This run uses the ASAP7 PDK with modified .lib files. The gates' delay, capacitance and power values were changed, so the results differ from those of the original ASAP7. The other PDK files (.lef, .gds, wire RC) are unchanged.

$ cat src/rtl/pkt_stream_sink.sv
// Stream sink: frames 64b/8b-ctrl packets, counts stats, captures last packet.
// Define RX_CSUM_EN to add the csum output (XOR of the last good packet).
module pkt_stream_sink #(
   parameter int DATA_WIDTH = 64,
   parameter int CTRL_WIDTH = DATA_WIDTH / 8,
   parameter int CAP_DEPTH  = 16,
   parameter int CNT_WIDTH  = 32
) (
   input  logic                         clk,
   input  logic                         reset,
   input  logic [DATA_WIDTH-1:0]        in_data,
   input  logic [CTRL_WIDTH-1:0]        in_ctrl,
   input  logic                         in_wr,
   output logic                         in_rdy,
   input  logic                         sink_en,
   output logic                         pkt_done,
   output logic [CNT_WIDTH-1:0]         pkt_cnt,
   output logic [CNT_WIDTH-1:0]         word_cnt,
   output logic [CNT_WIDTH-1:0]         byte_cnt,
   output logic [CNT_WIDTH-1:0]         err_cnt,
   output logic [15:0]                  last_len,
   input  logic [$clog2(CAP_DEPTH)-1:0] cap_addr,
   output logic [DATA_WIDTH-1:0]        cap_data,
   output logic [CTRL_WIDTH-1:0]        cap_ctrl
`ifdef RX_CSUM_EN
   ,
   output logic [DATA_WIDTH-1:0]        csum
`endif
);

   localparam int AW = $clog2(CAP_DEPTH);
   localparam int PW = AW + 1;
   localparam int BW = $clog2(CTRL_WIDTH + 1);
   localparam logic [PW-1:0] CAP_FULL = PW'(CAP_DEPTH);

   typedef enum logic [1:0] {
      S_IDLE,
      S_HDR,
      S_BODY,
      S_DROP
   } state_t;

   state_t r_state;
   state_t w_next;

   logic w_acc;
   logic w_ovf;
   logic w_is_hdr;
   logic w_is_body;
   logic w_is_eop;
   logic w_err;
   logic w_eop;
   logic w_cap_we;
   logic w_start;
   logic w_body_inc;

   logic [BW-1:0]         w_bytes;
   logic [19:0]           w_len;
   logic [15:0]           w_len_sat;
   logic [15:0]           r_body;
   logic [PW-1:0]         r_ptr;
   logic [AW-1:0]         w_waddr;
   logic                  w_wen;

   logic                  r_done;
   logic [CNT_WIDTH-1:0]  r_pkt_cnt;
   logic [CNT_WIDTH-1:0]  r_word_cnt;
   logic [CNT_WIDTH-1:0]  r_byte_cnt;
   logic [CNT_WIDTH-1:0]  r_err_cnt;
   logic [15:0]           r_last_len;
   logic [DATA_WIDTH-1:0] r_cap_d;
   logic [CTRL_WIDTH-1:0] r_cap_c;

   logic [DATA_WIDTH-1:0] r_mem_d [CAP_DEPTH];
   logic [CTRL_WIDTH-1:0] r_mem_c [CAP_DEPTH];

   assign in_rdy    = sink_en && !reset;
   assign w_acc     = in_wr && in_rdy;
   assign w_ovf     = in_wr && !in_rdy;
   assign w_is_hdr  = (in_ctrl == {CTRL_WIDTH{1'b1}});
   assign w_is_body = (in_ctrl == '0);
   assign w_is_eop  = !w_is_body &&
                      ((in_ctrl & (in_ctrl - CTRL_WIDTH'(1))) == '0);

   // Valid bytes in the EOP word: the one-hot bit index counts from the MSB.
   always_comb begin
      w_bytes = '0;
      for (int i = 0; i < CTRL_WIDTH; i++) begin
         if (in_ctrl[i]) w_bytes = BW'(CTRL_WIDTH - i);
      end
   end

   assign w_len     = 20'(r_body) * 20'(CTRL_WIDTH) + 20'(w_bytes);
   assign w_len_sat = (w_len[19:16] != '0) ? 16'hFFFF : w_len[15:0];

   always_ff @(posedge clk) begin
      if (reset) r_state <= S_IDLE;
      else       r_state <= w_next;
   end

   always_comb begin
      w_next     = r_state;
      w_err      = 1'b0;
      w_eop      = 1'b0;
      w_cap_we   = 1'b0;
      w_start    = 1'b0;
      w_body_inc = 1'b0;
      if (w_acc) begin
         unique case (r_state)
            S_IDLE: begin
               if (w_is_hdr) begin
                  w_next   = S_HDR;
                  w_start  = 1'b1;
                  w_cap_we = 1'b1;
               end else begin
                  w_err = 1'b1;
                  if (w_is_body || w_is_eop) w_next = S_DROP;
               end
            end
            S_HDR: begin
               if (w_is_hdr) begin
                  w_cap_we = 1'b1;
               end else if (w_is_body) begin
                  w_next     = S_BODY;
                  w_cap_we   = 1'b1;
                  w_body_inc = 1'b1;
               end else if (w_is_eop) begin
                  w_next   = S_IDLE;
                  w_cap_we = 1'b1;
                  w_eop    = 1'b1;
               end else begin
                  w_next = S_DROP;
                  w_err  = 1'b1;
               end
            end
            S_BODY: begin
               if (w_is_body) begin
                  w_cap_we   = 1'b1;
                  w_body_inc = 1'b1;
               end else if (w_is_eop) begin
                  w_next   = S_IDLE;
                  w_cap_we = 1'b1;
                  w_eop    = 1'b1;
               end else begin
                  w_next = S_DROP;
                  w_err  = 1'b1;
               end
            end
            S_DROP: begin
               if (w_is_eop) w_next = S_IDLE;
            end
            default: w_next = S_IDLE;
         endcase
      end
   end

   // The first header always lands at index 0, whatever the pointer holds.
   assign w_waddr = w_start ? '0 : r_ptr[AW-1:0];
   assign w_wen   = w_cap_we && (w_start || (r_ptr < CAP_FULL));

   always_ff @(posedge clk) begin
      if (w_wen) begin
         r_mem_d[w_waddr] <= in_data;
         r_mem_c[w_waddr] <= in_ctrl;
      end
   end

   always_ff @(posedge clk) begin
      if (reset) begin
         r_ptr      <= '0;
         r_body     <= '0;
         r_done     <= 1'b0;
         r_pkt_cnt  <= '0;
         r_word_cnt <= '0;
         r_byte_cnt <= '0;
         r_err_cnt  <= '0;
         r_last_len <= '0;
         r_cap_d    <= '0;
         r_cap_c    <= '0;
      end else begin
         r_done  <= w_eop;
         r_cap_d <= r_mem_d[cap_addr];
         r_cap_c <= r_mem_c[cap_addr];
         if (w_start) begin
            r_ptr  <= PW'(1);
            r_body <= '0;
         end else begin
            if (w_cap_we && (r_ptr < CAP_FULL)) r_ptr <= r_ptr + PW'(1);
            if (w_body_inc && (r_body != 16'hFFFF)) r_body <= r_body + 16'd1;
         end
         if (w_acc) r_word_cnt <= r_word_cnt + CNT_WIDTH'(1);
         if (w_err || w_ovf) r_err_cnt <= r_err_cnt + CNT_WIDTH'(1);
         if (w_eop) begin
            r_pkt_cnt  <= r_pkt_cnt + CNT_WIDTH'(1);
            r_last_len <= w_len_sat;
            r_byte_cnt <= r_byte_cnt + CNT_WIDTH'(w_len_sat);
         end
      end
   end

`ifdef RX_CSUM_EN
   logic [DATA_WIDTH-1:0] r_csum_acc;
   logic [DATA_WIDTH-1:0] r_csum;

   always_ff @(posedge clk) begin
      if (reset) begin
         r_csum_acc <= '0;
         r_csum     <= '0;
      end else begin
         if (w_start)       r_csum_acc <= in_data;
         else if (w_cap_we) r_csum_acc <= r_csum_acc ^ in_data;
         if (w_eop)         r_csum     <= r_csum_acc ^ in_data;
      end
   end

   assign csum = r_csum;
`endif

   assign pkt_done = r_done;
   assign pkt_cnt  = r_pkt_cnt;
   assign word_cnt = r_word_cnt;
   assign byte_cnt = r_byte_cnt;
   assign err_cnt  = r_err_cnt;
   assign last_len = r_last_len;
   assign cap_data = r_cap_d;
   assign cap_ctrl = r_cap_c;

endmodule

$ cat config.mk
export PLATFORM = asap7
export DESIGN_NAME = pkt_stream_sink
export DESIGN_NICKNAME = d
export VERILOG_FILES = /design/src/rtl/pkt_stream_sink.sv
export SDC_FILE = /design/constraint.sdc
export NUM_CORES = 1
export LEC_CHECK = 0
export ABC_AREA = 1
export BC_NLDM_LIB_FILES = /design/modified/asap7sc7p5t_AO_RVT_FF_nldm_211120.lib /design/modified/asap7sc7p5t_INVBUF_RVT_FF_nldm_220122.lib /design/modified/asap7sc7p5t_OA_RVT_FF_nldm_211120.lib /design/modified/asap7sc7p5t_SIMPLE_RVT_FF_nldm_211120.lib /design/modified/asap7sc7p5t_SEQ_RVT_FF_nldm_220123.lib
export CELL_PAD_IN_SITES_DETAIL_PLACEMENT = 0
export CELL_PAD_IN_SITES_GLOBAL_PLACEMENT = 2
export CORE_UTILIZATION = 46
export CORNER = BC
export CTS_CLUSTER_SIZE = 8
export DETAILED_ROUTE_END_ITERATION = 7
export DONT_BUFFER_PORTS = 1
export PLACE_DENSITY_LB_ADDON = 0.1
export REMOVE_ABC_BUFFERS = 1
export SYNTH_ARGS = -nofsm -noshare
export SYNTH_HDL_FRONTEND = slang
export SYNTH_SLANG_ARGS = --single-unit
$ cat constraint.sdc
# times in ps, capacitances in fF
create_clock -name clk -period 995 [get_ports clk]
set_input_delay 99.5 -clock clk [delete_from_list [all_inputs] [get_ports clk]]
set_output_delay 99.5 -clock clk [all_outputs]
set_load 5 [all_outputs]
$ cat asap7_excerpts/config.mk
# From asap7/config.mk (excerpt)
# A value set with ?= is a default, which the design's own settings replace.
export DONT_USE_CELLS          = *x1p*_ASAP7* *xp*_ASAP7*
export DONT_USE_CELLS          += SDF* ICG*
export PLACE_DENSITY ?= 0.60
export MIN_ROUTING_LAYER       ?= M2
export MIN_CLK_ROUTING_LAYER   ?= M4
export MAX_ROUTING_LAYER       ?= M7
$ cat asap7_excerpts/tech.lef
# From asap7/lef/asap7_tech_1x_201209.lef (excerpt)
LAYER M2
  TYPE ROUTING ;
  DIRECTION HORIZONTAL ;
  WIDTH 0.018 ;
  PITCH 0.045 0.036 ;
END M2
LAYER M3
  TYPE ROUTING ;
  DIRECTION VERTICAL ;
  PITCH 0.036 ;
  WIDTH 0.018 ;
END M3
LAYER M4
  TYPE ROUTING ;
  DIRECTION HORIZONTAL ;
  PITCH 0.048 ;
  WIDTH 0.024 ;
END M4
LAYER M5
  TYPE ROUTING ;
  DIRECTION VERTICAL ;
  PITCH 0.048 ;
  WIDTH 0.024 ;
END M5
LAYER M6
  TYPE ROUTING ;
  DIRECTION HORIZONTAL ;
  PITCH 0.064 ;
  WIDTH 0.032 ;
END M6
LAYER M7
  TYPE ROUTING ;
  DIRECTION VERTICAL ;
  PITCH 0.064 ;
  WIDTH 0.032 ;
  TYPE ROUTING ;
  DIRECTION VERTICAL ;
END M7
# From asap7/lef/asap7sc7p5t_28_R_1x_220121a.lef (excerpt)
SITE asap7sc7p5t
  CLASS CORE ;
  SIZE 0.054 BY 0.270 ;
END asap7sc7p5t
$ cat asap7_excerpts/setRC.tcl
# From asap7/setRC.tcl (excerpt)
# kohm/um and fF/um, for estimates until the routed wires are extracted.
set_layer_rc -layer M2 -resistance 4.62311E-02 -capacitance 1.84542E-01
set_layer_rc -layer M3 -resistance 3.63251E-02 -capacitance 1.53955E-01
set_layer_rc -layer M4 -resistance 2.03083E-02 -capacitance 1.89434E-01
set_layer_rc -layer M5 -resistance 1.93005E-02 -capacitance 1.71593E-01
set_layer_rc -layer M6 -resistance 1.18619E-02 -capacitance 1.76146E-01
set_layer_rc -layer M7 -resistance 1.25311E-02 -capacitance 1.47030E-01
set_wire_rc -signal -resistance 3.23151E-02 -capacitance 1.73323E-01
set_wire_rc -clock -resistance 5.13971E-02 -capacitance 1.44549E-01
$ cat asap7_excerpts/modified/cells.lib
/* Modified .lib (not the original ASAP7 values) */
/* Excerpt of the modified library that the flow read. It holds, for a selection of cell families,
   the type with the most total area after synthesis of the first run. Some cells of the worst setup
   path after layout of the first run are included. Delay tables are given for some arcs of that
   path, cut to the rows and columns near its slews and loads. Of an arc's conditions, only those
   that set its delay on the path are kept. Further tables are examples, with their first few index
   points only. Units and nominal conditions, the same in each file, are given once. Other cells,
   attributes and tables are omitted. */
/* /design/modified/asap7sc7p5t_AO_RVT_FF_nldm_211120.lib (modified) */
library (asap7sc7p5t_AO_RVT_FF_nldm_211120) {
  delay_model : table_lookup;
  capacitive_load_unit (1,ff);
  leakage_power_unit : "1pW";
  time_unit : "1ps";
  voltage_unit : "1V";
  nom_voltage : 0.77;
  lu_table_template (delay_template_7x7_x1) {
    variable_1 : input_net_transition;
    variable_2 : total_output_net_capacitance;
  }
  power_lut_template (power_template_7x7_x1) {
    variable_1 : input_transition_time;
    variable_2 : total_output_net_capacitance;
  }
  cell (AO21x1_ASAP7_75t_R) {
    area : 0.08748;
    leakage_power () {
      value : 74.6337;
    }
    pin (Y) {
      direction : output;
      function : "(A1 * A2) + (B)";
      timing () {
        related_pin : "A1";
        timing_sense : positive_unate;
        timing_type : combinational;
        cell_rise (delay_template_7x7_x1) {
          index_1 ("5, 10");
          index_2 ("0.72, 1.44, 2.88");
          values ( \
            "10.3366, 12.2435, 15.659", \
            "11.0726, 12.9826, 16.3936" \
          );
        }
      }
      internal_power () {
        related_pin : "B";
        when : "(!A1 * !A2)";
        rise_power (power_template_7x7_x1) {
          index_1 ("5, 10");
          index_2 ("0.72, 1.44");
          values ( \
            "0.158195, 0.165637", \
            "0.150599, 0.156723" \
          );
        }
      }
    }
    pin (A1) {
      direction : input;
      capacitance : 0.564207;
    }
    pin (A2) {
      direction : input;
      capacitance : 0.577097;
    }
    pin (B) {
      direction : input;
      capacitance : 0.577361;
    }
  }
}
/* /design/modified/asap7sc7p5t_INVBUF_RVT_FF_nldm_220122.lib (modified) */
library (asap7sc7p5t_INVBUF_RVT_FF_nldm_211120) {
  lu_table_template (delay_template_7x7_x1) {
    variable_1 : input_net_transition;
    variable_2 : total_output_net_capacitance;
  }
  cell (BUFx2_ASAP7_75t_R) {
    area : 0.0729;
    leakage_power () {
      value : 65.2339;
    }
    pin (Y) {
      direction : output;
      function : "A";
    }
    pin (A) {
      direction : input;
      capacitance : 0.605894;
    }
  }
  cell (BUFx3_ASAP7_75t_R) {
    area : 0.08748;
    pin (Y) {
      direction : output;
      function : "A";
      timing () {
        related_pin : "A";
        timing_sense : positive_unate;
        timing_type : combinational;
        cell_fall (delay_template_7x7_x1) {
          index_1 ("40, 80");
          index_2 ("11.52, 23.04");
          values ( \
            "44.8568, 58.089", \
            "54.8349, 68.169" \
          );
        }
      }
    }
    pin (A) {
      direction : input;
      capacitance : 0.728189;
    }
  }
  cell (INVx1_ASAP7_75t_R) {
    area : 0.04374;
    leakage_power () {
      value : 27.3976;
    }
    pin (Y) {
      direction : output;
      function : "!A";
      timing () {
        related_pin : "A";
        timing_sense : negative_unate;
        timing_type : combinational;
        cell_rise (delay_template_7x7_x1) {
          index_1 ("5, 10, 20");
          index_2 ("0.72, 1.44");
          values ( \
            "6.8984, 9.52142", \
            "8.86151, 11.755", \
            "11.6397, 15.4832" \
          );
        }
      }
    }
    pin (A) {
      direction : input;
      capacitance : 0.676879;
    }
  }
}
/* /design/modified/asap7sc7p5t_OA_RVT_FF_nldm_211120.lib (modified) */
library (asap7sc7p5t_OA_RVT_FF_nldm_211120) {
  lu_table_template (delay_template_7x7_x1) {
    variable_1 : input_net_transition;
    variable_2 : total_output_net_capacitance;
  }
  power_lut_template (power_template_7x7_x1) {
    variable_1 : input_transition_time;
    variable_2 : total_output_net_capacitance;
  }
  cell (OA21x2_ASAP7_75t_R) {
    area : 0.10206;
    leakage_power () {
      value : 116.025;
    }
    pin (Y) {
      direction : output;
      function : "(A1 * B) + (A2 * B)";
      timing () {
        related_pin : "B";
        timing_sense : positive_unate;
        timing_type : combinational;
        when : "(A1 * !A2)";
        cell_rise (delay_template_7x7_x1) {
          index_1 ("20, 40");
          index_2 ("1.44, 2.88, 5.76");
          values ( \
            "24.4218, 27.7057, 33.3591", \
            "28.0098, 31.3794, 37.117" \
          );
        }
      }
      internal_power () {
        related_pin : "B";
        when : "(!A1 * A2)";
        rise_power (power_template_7x7_x1) {
          index_1 ("5, 10, 20");
          index_2 ("1.44, 2.88, 5.76");
          values ( \
            "0.263109, 0.275285, 0.288853", \
            "0.255959, 0.267328, 0.281617", \
            "0.250196, 0.258331, 0.263342" \
          );
        }
      }
    }
    pin (A1) {
      direction : input;
      capacitance : 0.587439;
    }
    pin (A2) {
      direction : input;
      capacitance : 0.616065;
    }
    pin (B) {
      direction : input;
      capacitance : 0.604505;
    }
  }
}
/* /design/modified/asap7sc7p5t_SIMPLE_RVT_FF_nldm_211120.lib (modified) */
library (asap7sc7p5t_SIMPLE_RVT_FF_nldm_250407) {
  lu_table_template (delay_template_7x7) {
    variable_1 : input_net_transition;
    variable_2 : total_output_net_capacitance;
  }
  cell (AND2x2_ASAP7_75t_R) {
    area : 0.08748;
    cell_leakage_power : 87.7339;
    leakage_power () {
      value : 87.7339;
    }
    pin (Y) {
      direction : output;
      function : "(A * B)";
    }
    pin (A) {
      direction : input;
      capacitance : 0.508974;
    }
    pin (B) {
      direction : input;
      capacitance : 0.51931;
    }
  }
  cell (AND2x4_ASAP7_75t_R) {
    area : 0.1458;
    pin (Y) {
      direction : output;
      function : "(A * B)";
      timing () {
        related_pin : "B";
        timing_sense : positive_unate;
        timing_type : combinational;
        cell_rise (delay_template_7x7) {
          index_1 ("20, 40");
          index_2 ("23.04, 46.08, 92.16");
          values ( \
            "42.6981, 62.7069, 102.444", \
            "47.3697, 67.3962, 107.126" \
          );
        }
      }
    }
    pin (A) {
      direction : input;
      capacitance : 1.01546;
    }
    pin (B) {
      direction : input;
      capacitance : 0.97857;
    }
  }
  cell (MAJx2_ASAP7_75t_R) {
    area : 0.13122;
    cell_leakage_power : 115.173;
    leakage_power () {
      value : 115.173;
    }
    pin (Y) {
      direction : output;
      function : "(A * B) + (A * C) + (B * C)";
      timing () {
        related_pin : "A";
        timing_sense : positive_unate;
        timing_type : combinational;
        cell_rise (delay_template_7x7) {
          index_1 ("5, 10");
          index_2 ("1.44, 2.88");
          values ( \
            "13.0617, 15.0825", \
            "14.1969, 16.2146" \
          );
        }
      }
    }
    pin (A) {
      direction : input;
      capacitance : 0.673291;
    }
    pin (B) {
      direction : input;
      capacitance : 1.27571;
    }
    pin (C) {
      direction : input;
      capacitance : 1.0986;
    }
  }
  cell (NAND2x1_ASAP7_75t_R) {
    area : 0.08748;
    cell_leakage_power : 44.5439;
    leakage_power () {
      value : 44.5439;
    }
    pin (Y) {
      direction : output;
      function : "(!A) + (!B)";
    }
    pin (A) {
      direction : input;
      capacitance : 1.29478;
    }
    pin (B) {
      direction : input;
      capacitance : 1.29666;
    }
  }
  cell (NAND2x2_ASAP7_75t_R) {
    area : 0.1458;
    pin (Y) {
      direction : output;
      function : "(!A) + (!B)";
      timing () {
        related_pin : "B";
        timing_sense : negative_unate;
        timing_type : combinational;
        cell_fall (delay_template_7x7) {
          index_1 ("80, 160");
          index_2 ("46.08, 92.16");
          values ( \
            "104.18, 170.004", \
            "133.773, 205.101" \
          );
        }
      }
    }
    pin (A) {
      direction : input;
      capacitance : 2.51891;
    }
    pin (B) {
      direction : input;
      capacitance : 2.66611;
    }
  }
  cell (NOR2x1_ASAP7_75t_R) {
    area : 0.08748;
    cell_leakage_power : 47.2491;
    leakage_power () {
      value : 47.2491;
    }
    pin (Y) {
      direction : output;
      function : "(!A * !B)";
      timing () {
        related_pin : "A";
        timing_sense : negative_unate;
        timing_type : combinational;
        cell_fall (delay_template_7x7) {
          index_1 ("80, 160, 320");
          index_2 ("0.72, 1.44, 2.88");
          values ( \
            "22.9386, 27.8432, 36.1916", \
            "30.2738, 36.6111, 47.4363", \
            "40.5742, 48.8465, 62.9731" \
          );
        }
      }
    }
    pin (A) {
      direction : input;
      capacitance : 1.20928;
    }
    pin (B) {
      direction : input;
      capacitance : 1.22565;
    }
  }
  cell (OR4x1_ASAP7_75t_R) {
    area : 0.10206;
    cell_leakage_power : 45.7544;
    leakage_power () {
      value : 45.7544;
    }
    pin (Y) {
      direction : output;
      function : "(A) + (B) + (C) + (D)";
    }
    pin (A) {
      direction : input;
      capacitance : 0.558391;
    }
    pin (B) {
      direction : input;
      capacitance : 0.521598;
    }
    pin (C) {
      direction : input;
      capacitance : 0.520484;
    }
    pin (D) {
      direction : input;
      capacitance : 0.535877;
    }
  }
  cell (OR5x1_ASAP7_75t_R) {
    area : 0.11664;
    pin (Y) {
      direction : output;
      function : "(A) + (B) + (C) + (D) + (E)";
      timing () {
        related_pin : "C";
        timing_sense : positive_unate;
        timing_type : combinational;
        cell_rise (delay_template_7x7) {
          index_1 ("40, 80, 160");
          index_2 ("1.44, 2.88, 5.76");
          values ( \
            "22.2243, 25.9019, 32.8684", \
            "27.0191, 30.7319, 37.6796", \
            "32.86, 36.6886, 43.6663" \
          );
        }
      }
    }
    pin (A) {
      direction : input;
      capacitance : 0.482239;
    }
    pin (B) {
      direction : input;
      capacitance : 0.444106;
    }
    pin (C) {
      direction : input;
      capacitance : 0.442403;
    }
    pin (D) {
      direction : input;
      capacitance : 0.442748;
    }
    pin (E) {
      direction : input;
      capacitance : 0.477402;
    }
  }
  cell (XOR2x2_ASAP7_75t_R) {
    area : 0.16038;
    cell_leakage_power : 170.338;
    leakage_power () {
      value : 170.338;
    }
    pin (Y) {
      direction : output;
      function : "(A * !B) + (!A * B)";
      timing () {
        related_pin : "A";
        timing_sense : non_unate;
        timing_type : combinational;
        cell_rise (delay_template_7x7) {
          index_1 ("5, 10");
          index_2 ("1.44, 2.88");
          values ( \
            "25.5833, 28.4465", \
            "27.2084, 30.0762" \
          );
        }
      }
    }
    pin (A) {
      direction : input;
      capacitance : 1.07549;
    }
    pin (B) {
      direction : input;
      capacitance : 1.16828;
    }
  }
}
/* /design/modified/asap7sc7p5t_SEQ_RVT_FF_nldm_220123.lib (modified) */
library (asap7sc7p5t_SEQ_RVT_FF_nldm_220123) {
  lu_table_template (delay_template_7x7) {
    variable_1 : input_net_transition;
    variable_2 : total_output_net_capacitance;
  }
  power_lut_template (passive_power_template_7x1) {
    variable_1 : input_transition_time;
  }
  cell (DFFHQNx1_ASAP7_75t_R) {
    area : 0.2916;
    leakage_power () {
      value : 111.517;
    }
    pin (QN) {
      direction : output;
      function : "IQN";
      timing () {
        related_pin : "CLK";
        timing_sense : non_unate;
        timing_type : rising_edge;
        cell_rise (delay_template_7x7) {
          index_1 ("5, 10");
          index_2 ("0.72, 1.44");
          values ( \
            "31.0545, 34.1193", \
            "32.5016, 35.5298" \
          );
        }
      }
    }
    pin (CLK) {
      direction : input;
      capacitance : 0.464589;
      internal_power () {
        when : "(!D * !QN)";
        fall_power (passive_power_template_7x1) {
          index_1 ("5, 10, 20");
          values ( \
            "1.05841, 1.04987, 1.04226" \
          );
        }
      }
    }
    pin (D) {
      direction : input;
      capacitance : 0.553001;
    }
    ff (IQN,IQNN) {
      clocked_on : "CLK";
      next_state : "!D";
    }
  }
}
Results with the modified .lib:
Use of the excerpt's cells after synthesis of the first run
instances and area
  cell type                      count  area (µm²)
  DFFHQNx1                       1392   405.907
  AO21x1                         1842   161.138
  OA21x2                         981    100.121
  NAND2x1                        902    78.907
  NOR2x1                         406    35.517
  BUFx2                          463    33.753
  INVx1                          575    25.150
  AND2x2                         172    15.047
  BUFx3                          113    9.885
  OR4x1                          71     7.246
  XOR2x2                         43     6.896
  OR5x1                          41     4.782
  MAJx2                          13     1.706
  NAND2x2                        8      1.166
  AND2x4                         4      0.583
  types not in the excerpt (26)  531    65.712
  total                          7557   953.517

Slew, load and delay along the final worst setup path of the first run
With extracted wires. A load is pins plus wire; the timer also models wire resistance, so a delay can differ from the table's value at that load.

launch
  path kind = in2reg
  input arrival = 99.5 ps

arcs
  cell type  timing arc  edges       input wire delay (ps)  input transition (ps)  fanout  load capacitance (fF)  cell delay (ps)  output arrival (ps)
  BUFx2      A->Y        rise->rise  0.1                    0.2                    1       4.77                   22.6             122.2
  BUFx16f    A->Y        rise->rise  2.6                    27.8                   67      94.89                  29.8             154.6
  NOR2x1     A->Y        rise->fall  73.2                   238.6                  1       0.75                   35.7             263.4
  BUFx3      A->Y        fall->fall  0.0                    45.9                   11      14.48                  48.8             312.3
  NAND2x1    B->Y        fall->rise  1.5                    42.8                   16      13.16                  73.3             387.1
  OR5x1      C->Y        rise->rise  1.2                    122.8                  5       4.24                   36.7             425.0
  AND3x1     A->Y        rise->rise  1.1                    27.6                   2       2.02                   33.2             459.3
  AND2x4     B->Y        rise->rise  0.1                    22.6                   35      39.17                  51.6             511.0
  NAND2x2    B->Y        rise->fall  5.6                    90.8                   35      52.72                  100.9            617.5
  BUFx6f     A->Y        fall->fall  41.9                   240.5                  36      42.71                  83.6             743.0
  NAND2x1    B->Y        fall->rise  17.1                   86.3                   1       0.86                   27.9             788.1
  OA21x2     B->Y        rise->rise  0.1                    30.5                   1       0.67                   24.5             812.7

at the end point
  arrival = 812.7 ps
  data required time = 1108.7 ps
  setup slack = 295.9 ps

Results with the modified .lib:
==> impl_metrics.env, run 1 <==
export IMPL_status="finished, final reports clean"
export IMPL_cp_max_fo=67
export IMPL_cts_sinks=1392
export IMPL_final_area_um2=1040
export IMPL_timing_slew_headroom_pct=4.95
export IMPL_crit_path_start_kind="primary input"
export IMPL_switching_share_pct=13.3
export IMPL_total_power_uw=8560
export IMPL_p_sw_uw=1140
export IMPL_grt_pass1_vias=59400
export IMPL_cp_data_arrival_time_ps=813
export IMPL_fillers=10500
export IMPL_clk_pin_slew_ps=13
export IMPL_clock_root_buffer="BUFx16f"
export IMPL_crit_slowest_cell="NAND2x2"
export IMPL_endpoint_kind="flop"
export IMPL_start_util_pct=46.2
export IMPL_numCtsBuffers=191
export IMPL_syn_to_final_growth_pct=8.92
export IMPL_via_per_inst=8.31
export IMPL_min_period_over_period_pct=70.3
export IMPL_die_h_um=47.5
export IMPL_p_per_area_nw_per_um2=8250
export IMPL_hold_end="cap_data[52]$_SDFF_PP0_"
export IMPL_insertion_delay_ps=141
export IMPL_whs_path_depth=4
export IMPL_core_area_um2=2060
export IMPL_fin_crit_ps=699
export IMPL_rows=168
export IMPL_reg2regPathDepth=9
export IMPL_diodes=0
export IMPL_clockBufferDepth=3
export IMPL_synth_seq_cells=1392
export IMPL_drtIter0Drc=1329
export IMPL_fp_dieW_um=47.5
export IMPL_grt_overflow=0
export IMPL_dieArea_um2=2260
export IMPL_slew_violations=0
export IMPL_routed_wl_mm=24.0
export IMPL_crit_required_ps=1109
export IMPL_leakage_uw=0.581
export IMPL_num_vias=66100
export IMPL_power_frac_seq_pct=36.1
export IMPL_max_vdd_ir_drop_v=0.00397
export IMPL_yosysTopAreaCellShare_pct=42.6
export IMPL_r2r_end="r_mem_c[9][3]$_DFFE_PP_"
export IMPL_setup_tns_ps=0
export IMPL_worstSetupPathType="in -> reg"
export IMPL_cts_htree_levels=4
export IMPL_yosysWarnings=1
export IMPL_synth_seq_area_share_pct=42.6
export IMPL_min_from="cap_addr[2]"
export IMPL_crit_top_cell="NAND2x1"
export IMPL_hold_path_class="in -> reg"
export IMPL_grt_use_total_pct=12.3
export IMPL_r2r_setup_slack_ps=461
export IMPL_p_clk_share_pct=59.4
export IMPL_grt_max_degree=142
export IMPL_gp_congestion=0.552
export IMPL_drt_first_pass_iters=4
export IMPL_cts_tree="built"
export IMPL_hold_viol=0
export IMPL_synth_cell_type_count=41
export IMPL_placed_area_um2=930
export IMPL_cellInternalPower_uw=7420
export IMPL_tightestPinTransition_ps=304
export IMPL_crit_chain="BUFx2 > BUFx16f > NOR2x1 > BUFx3 > NAND2x1 > OR5x1 > AND3x1 > AND2x4 > NAND2x2 > BUFx6f > NAND2x1 > OA21x2"
export IMPL_cts_setup_buffers=0
export IMPL_drive_above_1_share_pct=25.3
export IMPL_nets=7602
export IMPL_fmaxAchievable_mhz=1430
export IMPL_rsz0062_at_grt="false"
export IMPL_drv_cap=0
export IMPL_reg2reg_from="r_state[1]$_SDFFE_PP0P_"
export IMPL_combPwrFrac_pct=4.6
export IMPL_holdWs_ps=9.95
export IMPL_drc=0
export IMPL_ant_nets=0
export IMPL_avgSynthCellArea_um2=0.126
export IMPL_utilization_pct=50.4
export IMPL_synthCells=7557
export IMPL_grt_pass1_wl_mm=35.1
export IMPL_numPortBuffers=0
export IMPL_synth_area_top_cells="DFFHQNx1, AO21x1, OA21x2"
export IMPL_pin_count=298
export IMPL_wl_per_cell_um=3.01
export IMPL_cpPeakStageDelay_ps=101
export IMPL_setup_viol=0
export IMPL_yosysTopAreaCell="DFFHQNx1"
export IMPL_skew_ps=18.7
export IMPL_synth_area_um2=954
export IMPL_dp_hpwl_mm=13.3
==> final cells by class <==
type	instances	area, um2	area share, %
inverters	580	25.6	2.47
well taps	421	12.3	1.18
multi-input cells	4955	471	45.4
clock inverters	11	3.47	0.334
repair buffers	401	35.8	3.45
clock buffers	193	84.3	8.12
flip-flops and latches	1392	406	39.1
==> cell families after synthesis <==
family / share of synthesized area (%)
AO/OA/AOI/OAI: 32.1
AND/OR/NAND/NOR: 16.3
flip-flops: 42.6
buffers and inverters: 8.06
XOR/XNOR: 0.774
adder cells (fa/ha/maj): 0.200
==> stage by stage <==
stage	setup WS, ps	instances
2_1_floorplan	-515	6927
3_3_place_gp	244	7468
3_5_place_dp	223	7468
4_1_cts	351	7950
5_1_grt	285	7953
6_report	296	7953
==> sequential cells by signal (all words and copies together), names as in the netlist <==
name / flops
last_len: 16
r_mem_d: 1024
pkt_done: 1
cap_ctrl: 8
byte_cnt: 32
cap_data: 64
word_cnt: 32
r_mem_c: 128
pkt_cnt: 32
r_body: 16
r_ptr: 5
err_cnt: 32
r_state: 2
==> cells in the mapped netlist <==
master and n:
AND2x2 172, AND2x4 4, AND3x1 78, AND4x1 9
AND5x1 2, AO211x2 1, AO21x1 1842, AO221x1 56
AO22x1 1, AO31x2 23, AO32x1 3, AOI211x1 7
AOI21x1 170, AOI221x1 4, AOI22x1 14, BUFx12f 6
BUFx2 463, BUFx3 113, BUFx4f 27, BUFx6f 21
DFFHQNx1 1392, FAx1 1, INVx1 575, INVx2 4
INVx3 1, MAJx2 13, NAND2x1 902, NAND2x2 8
NOR2x1 406, NOR2x2 1, NOR3x1 3, OA211x2 8
OA21x2 981, OAI21x1 52, OR2x2 25, OR3x1 10
OR4x1 71, OR4x2 1, OR5x1 41, XNOR2x2 3
XOR2x2 43
==> power by group through the flow <==
stage          registers [uW]  logic [uW]  clock network [uW]
2_1_floorplan            3190         301                   0
3_3_place_gp             3190         314                   0
3_5_place_dp             3190         313                   0
4_1_cts                  3090         383                5120
5_1_grt                  3090         407                5210
6_report                 3090         391                5080
==> layout by cell type (no fill, tap or decap), drive strengths merged, types with 10 or more instances in the layout <==
cell / n
DFFHQN: 1392
AOI22: 14
AO31: 23
AO221: 56
AND2: 176
OR2: 25
INV: 584
OR3: 10
BUF: 594
OR4: 72
XOR2: 43
NAND2: 910
NOR2: 407
OA21: 981
AO21: 1842
AND3: 78
OAI21: 52
MAJ: 13
AOI21: 170
OR5: 41
==> timing repair <==
action	in CTS	in global routing
endpoints found under the setup margin	0	0
hold buffers	278	1
endpoints found under the hold margin	1266	1
==> worst max-delay path: cells and delay by family <==
kind                   cells  cell delay (ps)
and+or+nand+nor            7              359
buffers and inverters      4              185
AOI/OAI and AO/OA          1               25
==> metal layers <==
metal	GRT usage, %	routed length [um]
M2	30.1	10200
M3	25.1	11500
M4	2.77	1760
M5	1.80	421
M6	0	0
M7	0	0
==> how the worst max path moves through the flow <==
stage                      startpoint                        to  depth (start not counted)
after floorplan           cap_addr[0]    cap_ctrl[2]$_SDFF_PP0_                          6
after detailed placement        reset   r_mem_c[9][3]$_DFFE_PP_                         12
after global routing            reset   r_mem_c[9][2]$_DFFE_PP_                         13
after global placement          reset  r_mem_d[9][13]$_DFFE_PP_                         12
after CTS                       reset   r_mem_c[9][3]$_DFFE_PP_                         13
final                           reset   r_mem_c[9][3]$_DFFE_PP_                         12
Power figures use the tool's default switching activity.
==> run 2: changes to the inputs <==
CORE_UTILIZATION = 42   (was 46)
clock period = 719 ps   (was 995 ps; I/O delays follow)
Results with the modified .lib:
==> run 2 against run 1 <==
Non-clock buffer count is 240 higher. Hold slack improved by 6.4 ps. Utilization decreased by 3.5 points. Register-to-register slack worse by 240 ps.
==> impl_metrics.env, run 2 (same netlist as run 1, synthesis figures left out) <==
export IMPL_status="finished, final reports clean"
export IMPL_slew_violations=0
export IMPL_final_area_um2=1060
export IMPL_syn_to_final_growth_pct=11.1
export IMPL_power_frac_seq_pct=35.8
export IMPL_tightestPinTransition_ps=303
export IMPL_endpoint_kind="flop"
export IMPL_hold_path_class="in -> reg"
export IMPL_wl_per_cell_um=2.97
export IMPL_crit_path_start_kind="primary input"
export IMPL_wl_m3_mm=11.4
export IMPL_dp_hpwl_mm=13.4
export IMPL_drtIter0Drc=1135
export IMPL_r2r_end="byte_cnt[17]$_SDFFE_PP0P_"
export IMPL_drc=0
export IMPL_skew_ps=19.6
export IMPL_final_cells=8215
export IMPL_hold_buffers=485
export IMPL_num_vias=66800
export IMPL_cts_tree="built"
export IMPL_hold_viol=0
export IMPL_numCtsBuffers=191
export IMPL_numPortBuffers=0
export IMPL_pin_count=298
export IMPL_gp_congestion=0.549
export IMPL_ff_latch_area_um2=406
export IMPL_max_vdd_ir_drop_v=0.00743
export IMPL_crit_chain="BUFx2 > BUFx2 > BUFx16f > NOR2x1 > NAND2x1 > INVx1 > AND3x1 > AND3x2 > BUFx6f > AND3x1 > AND3x1 > AND3x1 > NOR2x1 > NOR2x1"
export IMPL_p_sw_uw=1620
export IMPL_clk_pin_slew_ps=13
export IMPL_post_route_worst_setup_slack_ps=106
export IMPL_cts_sinks=1392
export IMPL_fp_dieW_um=49.6
export IMPL_clock_root_buffer="BUFx16f"
export IMPL_routed_wl_mm=24.4
export IMPL_dieArea_um2=2460
export IMPL_clockBufferDepth=3
export IMPL_worstSetupPathType="in -> reg"
export IMPL_fmaxAchievable_mhz=1630
export IMPL_rows=176
export IMPL_drt_first_pass_iters=5
export IMPL_largest_reg_flops=1024
export IMPL_wl_m4_mm=1.70
export IMPL_drv_cap=0
export IMPL_cpPeakStageDelay_ps=76
export IMPL_via_per_inst=8.13
export IMPL_crit_required_ps=838
export IMPL_nets=7842
export IMPL_cp_endpoint="pkt_cnt[10]$_SDFFE_PP0P_"
export IMPL_timing_slew_headroom_pct=5.41
export IMPL_grt_overflow=0
export IMPL_grt_use_total_pct=11.5
export IMPL_holdWs_ps=16.4
export IMPL_regMostFlops="r_mem_d"
export IMPL_multi_input_area_um2=471
export IMPL_p_per_area_nw_per_um2=11300
export IMPL_start_util_pct=42.2
export IMPL_setup_viol=0
export IMPL_layout_commonest_cell="AO21x1"
export IMPL_cp_data_arrival_time_ps=731
export IMPL_reg2reg_from="r_body[1]$_SDFFE_PP0P_"
export IMPL_placed_area_um2=935
export IMPL_die_h_um=49.6
export IMPL_cellInternalPower_uw=10300
export IMPL_leakage_uw=0.594
export IMPL_rsz0062_at_grt="false"
export IMPL_diodes=0
export IMPL_place_inst=7524
export IMPL_crit_top_cell="AND3x1"
export IMPL_crit_start="reset"
export IMPL_grt_pass1_wl_mm=35.8
export IMPL_cp_max_fo=68
export IMPL_drive_above_1_share_pct=27.6
export IMPL_preCtsSetupSlack_ps=109
export IMPL_cts_setup_buffers=0
export IMPL_grt_pass1_vias=60200
export IMPL_grt_max_degree=162
export IMPL_switching_share_pct=13.6
export IMPL_final_cell_mix="AO21x1, DFFHQNx1, OA21x2, NAND2x1, INVx1"
export IMPL_insertion_delay_ps=150
export IMPL_reg2regPathDepth=17
export IMPL_p_clk_share_pct=59.4
export IMPL_fin_crit_ps=613
export IMPL_ant_nets=0
export IMPL_drt_m2_wl_mm=10.8
export IMPL_crit_slowest_cell="BUFx2"
export IMPL_combPwrFrac_pct=4.8
export IMPL_min_period_over_period_pct=85.2
export IMPL_fillers=11400
export IMPL_core_area_um2=2260
export IMPL_r2r_setup_slack_ps=218
export IMPL_cts_htree_levels=4
==> run 2: routing by layer <==
layer / vias to the layer above / track usage (%) / part of all wire [%]
M4: 442 / 2.50 / 7.0
M1: 25600 / - / -
M6: 0 / 0 / 0
M5: 0 / 1.94 / 2.1
M7: - / 0 / 0
M3: 2842 / 22.9 / 47
M2: 37900 / 28.8 / 44
==> run 2: final cells by class <==
class / instances / area share [%]
inverters: 580 / 2.42
multi-input cells: 4955 / 44.5
well taps: 441 / 1.21
repair buffers: 641 / 5.16
flip-flops and latches: 1392 / 38.3
clock buffers: 192 / 7.92
clock inverters: 14 / 0.454
==> run 2: critical path, delay by kind of cell <==
kind,cells,cell delay (ps)
simple gates,9,335
buf+inv,5,246
==> run 2: how the worst min path moves through the flow <==
stage / startpoint / end / depth (start not counted)
finish: reset / err_cnt[20]$_SDFFE_PP0P_ / 3
global route: in_data[23] / r_mem_d[11][23]$_DFFE_PP_ / 6
CTS: in_data[20] / r_mem_d[3][20]$_DFFE_PP_ / 5
detailed placement: r_ptr[4]$_SDFFE_PP0P_ / r_ptr[4]$_SDFFE_PP0P_ / 1
global placement: r_ptr[4]$_SDFFE_PP0P_ / r_ptr[4]$_SDFFE_PP0P_ / 1
floorplan: r_ptr[4]$_SDFFE_PP0P_ / r_ptr[4]$_SDFFE_PP0P_ / 1
==> run 2: power by group through the flow <==
stage | Combinational, uW | Sequential [uW] | Clock (uW)
global placement | 432 | 4420 | 0
global route | 595 | 4270 | 7290
finish | 568 | 4270 | 7090
CTS | 567 | 4270 | 7150
detailed placement | 432 | 4420 | 0
floorplan | 417 | 4420 | 0
==> run 2: metrics by stage <==
step	TNS, ps	util, %	total power, uW
2_1_floorplan	-145780	-	4840
3_3_place_gp	0	41.3	4850
3_5_place_dp	0	41.3	4850
4_1_cts	0	46.8	12000
5_1_grt	0	46.8	12200
6_report	0	46.8	11900
==> run 3: changes to the inputs <==
PLACE_DENSITY = 0.92   (was not set)
PLACE_DENSITY_LB_ADDON = not set   (was 0.1)
Results with the modified .lib:
==> run 3 against run 2 <==
The run now ends with max-slew violations unresolved. Global-route usage decreased by 0.72 points. Sequential cell count unchanged. Hold slack gained 1.2 ps. Clock power about the same. Worst setup slack got worse by 53 ps. Critical endpoint is now byte_cnt[28]$_SDFFE_PP0P_. First-iteration DRC count increased by 9.0%. Power is essentially flat. Via count is 0.42% higher. Utilization about the same. Cell area about the same. Clock skew rose by 4.0 ps. Critical path depth did not move.
==> impl_metrics.env, run 3 (same netlist as run 1, synthesis figures left out) <==
export IMPL_num_vias=67100
export IMPL_cts_tree="built"
export IMPL_violations="max-slew violations"
export IMPL_hold_path_class="in -> reg"
export IMPL_crit_chain="BUFx2 > BUFx2 > BUFx2 > BUFx16f > NOR2x1 > NAND2x1 > INVx1 > AND3x1 > AND3x2 > INVx2 > OR5x1 > AOI21x1 > NOR2x1 > NOR2x1"
export IMPL_leakage_uw=0.592
export IMPL_grt_pass1_wl_mm=34.3
export IMPL_crit_required_ps=829
export IMPL_cts_sinks=1392
export IMPL_rsz0062_at_grt="false"
export IMPL_cp_data_arrival_time_ps=775
export IMPL_routed_wl_mm=22.8
export IMPL_drt_first_pass_iters=4
export IMPL_endpoint_kind="flop"
export IMPL_fmaxAchievable_mhz=1500
export IMPL_rows=176
export IMPL_regMostFlops="r_mem_d"
export IMPL_max_vdd_ir_drop_v=0.00510
export IMPL_skew_ps=23.5
export IMPL_die_h_um=49.6
export IMPL_crit_path_start_kind="primary input"
export IMPL_wl_m4_mm=2.36
export IMPL_clk_pin_slew_ps=13
export IMPL_wl_m3_mm=10.8
export IMPL_status="finished with violations"
export IMPL_slew_violations=76
export IMPL_drt_m2_wl_mm=9.25
export IMPL_drtIter0Drc=1237
export IMPL_final_cell_mix="AO21x1, DFFHQNx1, OA21x2, NAND2x1, INVx1"
export IMPL_crit_slowest_cell="INVx2"
export IMPL_fin_crit_ps=666
export IMPL_min_period_over_period_pct=92.6
export IMPL_setup_tns_ps=0
export IMPL_fillers=10700
export IMPL_clockBufferDepth=3
export IMPL_syn_to_final_growth_pct=10.9
export IMPL_dp_hpwl_mm=12.8
export IMPL_cts_setup_buffers=0
export IMPL_largest_reg_flops=1024
export IMPL_fp_dieW_um=49.6
export IMPL_cts_htree_levels=4
export IMPL_clock_root_buffer="BUFx16f"
export IMPL_hold_viol=0
export IMPL_drive_above_1_share_pct=27.4
export IMPL_p_per_area_nw_per_um2=11300
export IMPL_start_util_pct=42.2
export IMPL_ant_nets=0
export IMPL_nets=7813
export IMPL_setup_viol=0
export IMPL_final_area_um2=1060
export IMPL_gp_congestion=0.555
export IMPL_timing_slew_headroom_pct=-18.0
export IMPL_pin_count=298
export IMPL_cp_max_fo=76
export IMPL_ff_latch_area_um2=406
export IMPL_core_area_um2=2260
export IMPL_diodes=0
export IMPL_wl_per_cell_um=2.79
export IMPL_layout_commonest_cell="AO21x1"
export IMPL_grt_use_total_pct=10.8
export IMPL_grt_overflow=0
export IMPL_drv_cap=0
export IMPL_via_per_inst=8.19
export IMPL_insertion_delay_ps=143
export IMPL_worstSetupPathType="in -> reg"
export IMPL_cpPeakStageDelay_ps=98
export IMPL_grt_pass1_vias=60500
export IMPL_numCtsBuffers=191
export IMPL_grt_max_degree=173
export IMPL_placed_area_um2=931
export IMPL_tightestPinTransition_ps=378
export IMPL_multi_input_area_um2=471
export IMPL_numPortBuffers=0
export IMPL_drc=0
export IMPL_dieArea_um2=2460
==> run 3: cell types whose count changed in the layout (fill, tap and decap cells not counted) <==
cell        previous run  this run
BUFx16f                5         7
BUFx2                482       485
BUFx24               195       196
BUFx3                 96        68
BUFx6f                52        45
CKINVDCx16             6         4
CKINVDCx20             1         6
CKINVDCx8              1         2
INVx13                 6         1
==> run 3: worst max-delay path: cells and delay by family <==
| family | cells | cell delay [ps] |
|---|---|---|
| compound gates | 1 | 12 |
| simple gates | 7 | 294 |
| buf+inv | 6 | 272 |
==> run 3: final cells by class <==
class                           count  share of cell area [%]
Clock buffer                      192                    7.93
Clock inverter                     13                   0.561
Inverter                          580                    2.42
Multi-Input combinational cell   4955                    44.5
Sequential cell                  1392                    38.4
Tap cell                          441                    1.22
Timing Repair Buffer              612                    4.96
==> run 3: metal layers <==
layer  track usage (%)  share of wire [%]  up-vias
M2                26.4                 40    37400
M5                1.65                1.9        2
M6                   0                  0        0
M1                   -                  -    25600
M3                21.6                 47     3734
M4                2.98                 10      402
M7                   0                  0        -
==> run 3: metrics by stage <==
| step | total power [uW] | instances | setup WS, ps | utilization, % | hold WS, ps |
|---|---|---|---|---|---|
| after floorplan | 4840 | 6927 | -764 | - | 30.9 |
| after global placement | 4850 | 7489 | 80.7 | 41.2 | 31.9 |
| after detailed placement | 4850 | 7489 | 93.6 | 41.2 | 32.1 |
| after CTS | 12000 | 8182 | 129 | 46.8 | 0.00139 |
| after global routing | 12100 | 8185 | 36.9 | 46.8 | 7.95 |
| final | 11900 | 8185 | 53.5 | 46.8 | 17.5 |
==> run 3: worst paths after layout <==
check | from | to | slack, ps | cells past startpoint
worst max-delay path | reset | byte_cnt[28]$_SDFFE_PP0P_ | 53 | 14
worst min-delay path | in_ctrl[4] | r_mem_c[14][4]$_DFFE_PP_ | 18 | 3
worst max register to register | r_state[0]$_SDFFE_PP0P_ | byte_cnt[28]$_SDFFE_PP0P_ | 188 | 11
worst min register to register | r_ptr[4]$_SDFFE_PP0P_ | r_ptr[4]$_SDFFE_PP0P_ | 32 | 1
==> run 3: power breakdown <==
group | switching, uW | internal [uW]
sequential | 11.5 | 4260
combinational | 259 | 303
clock | 1350 | 5760
==> run 3: repair_timing <==
item,4_1_cts,5_1_grt
endpoints found under the hold margin,1305,0
hold buffers,488,0
endpoints found under the setup margin,0,0
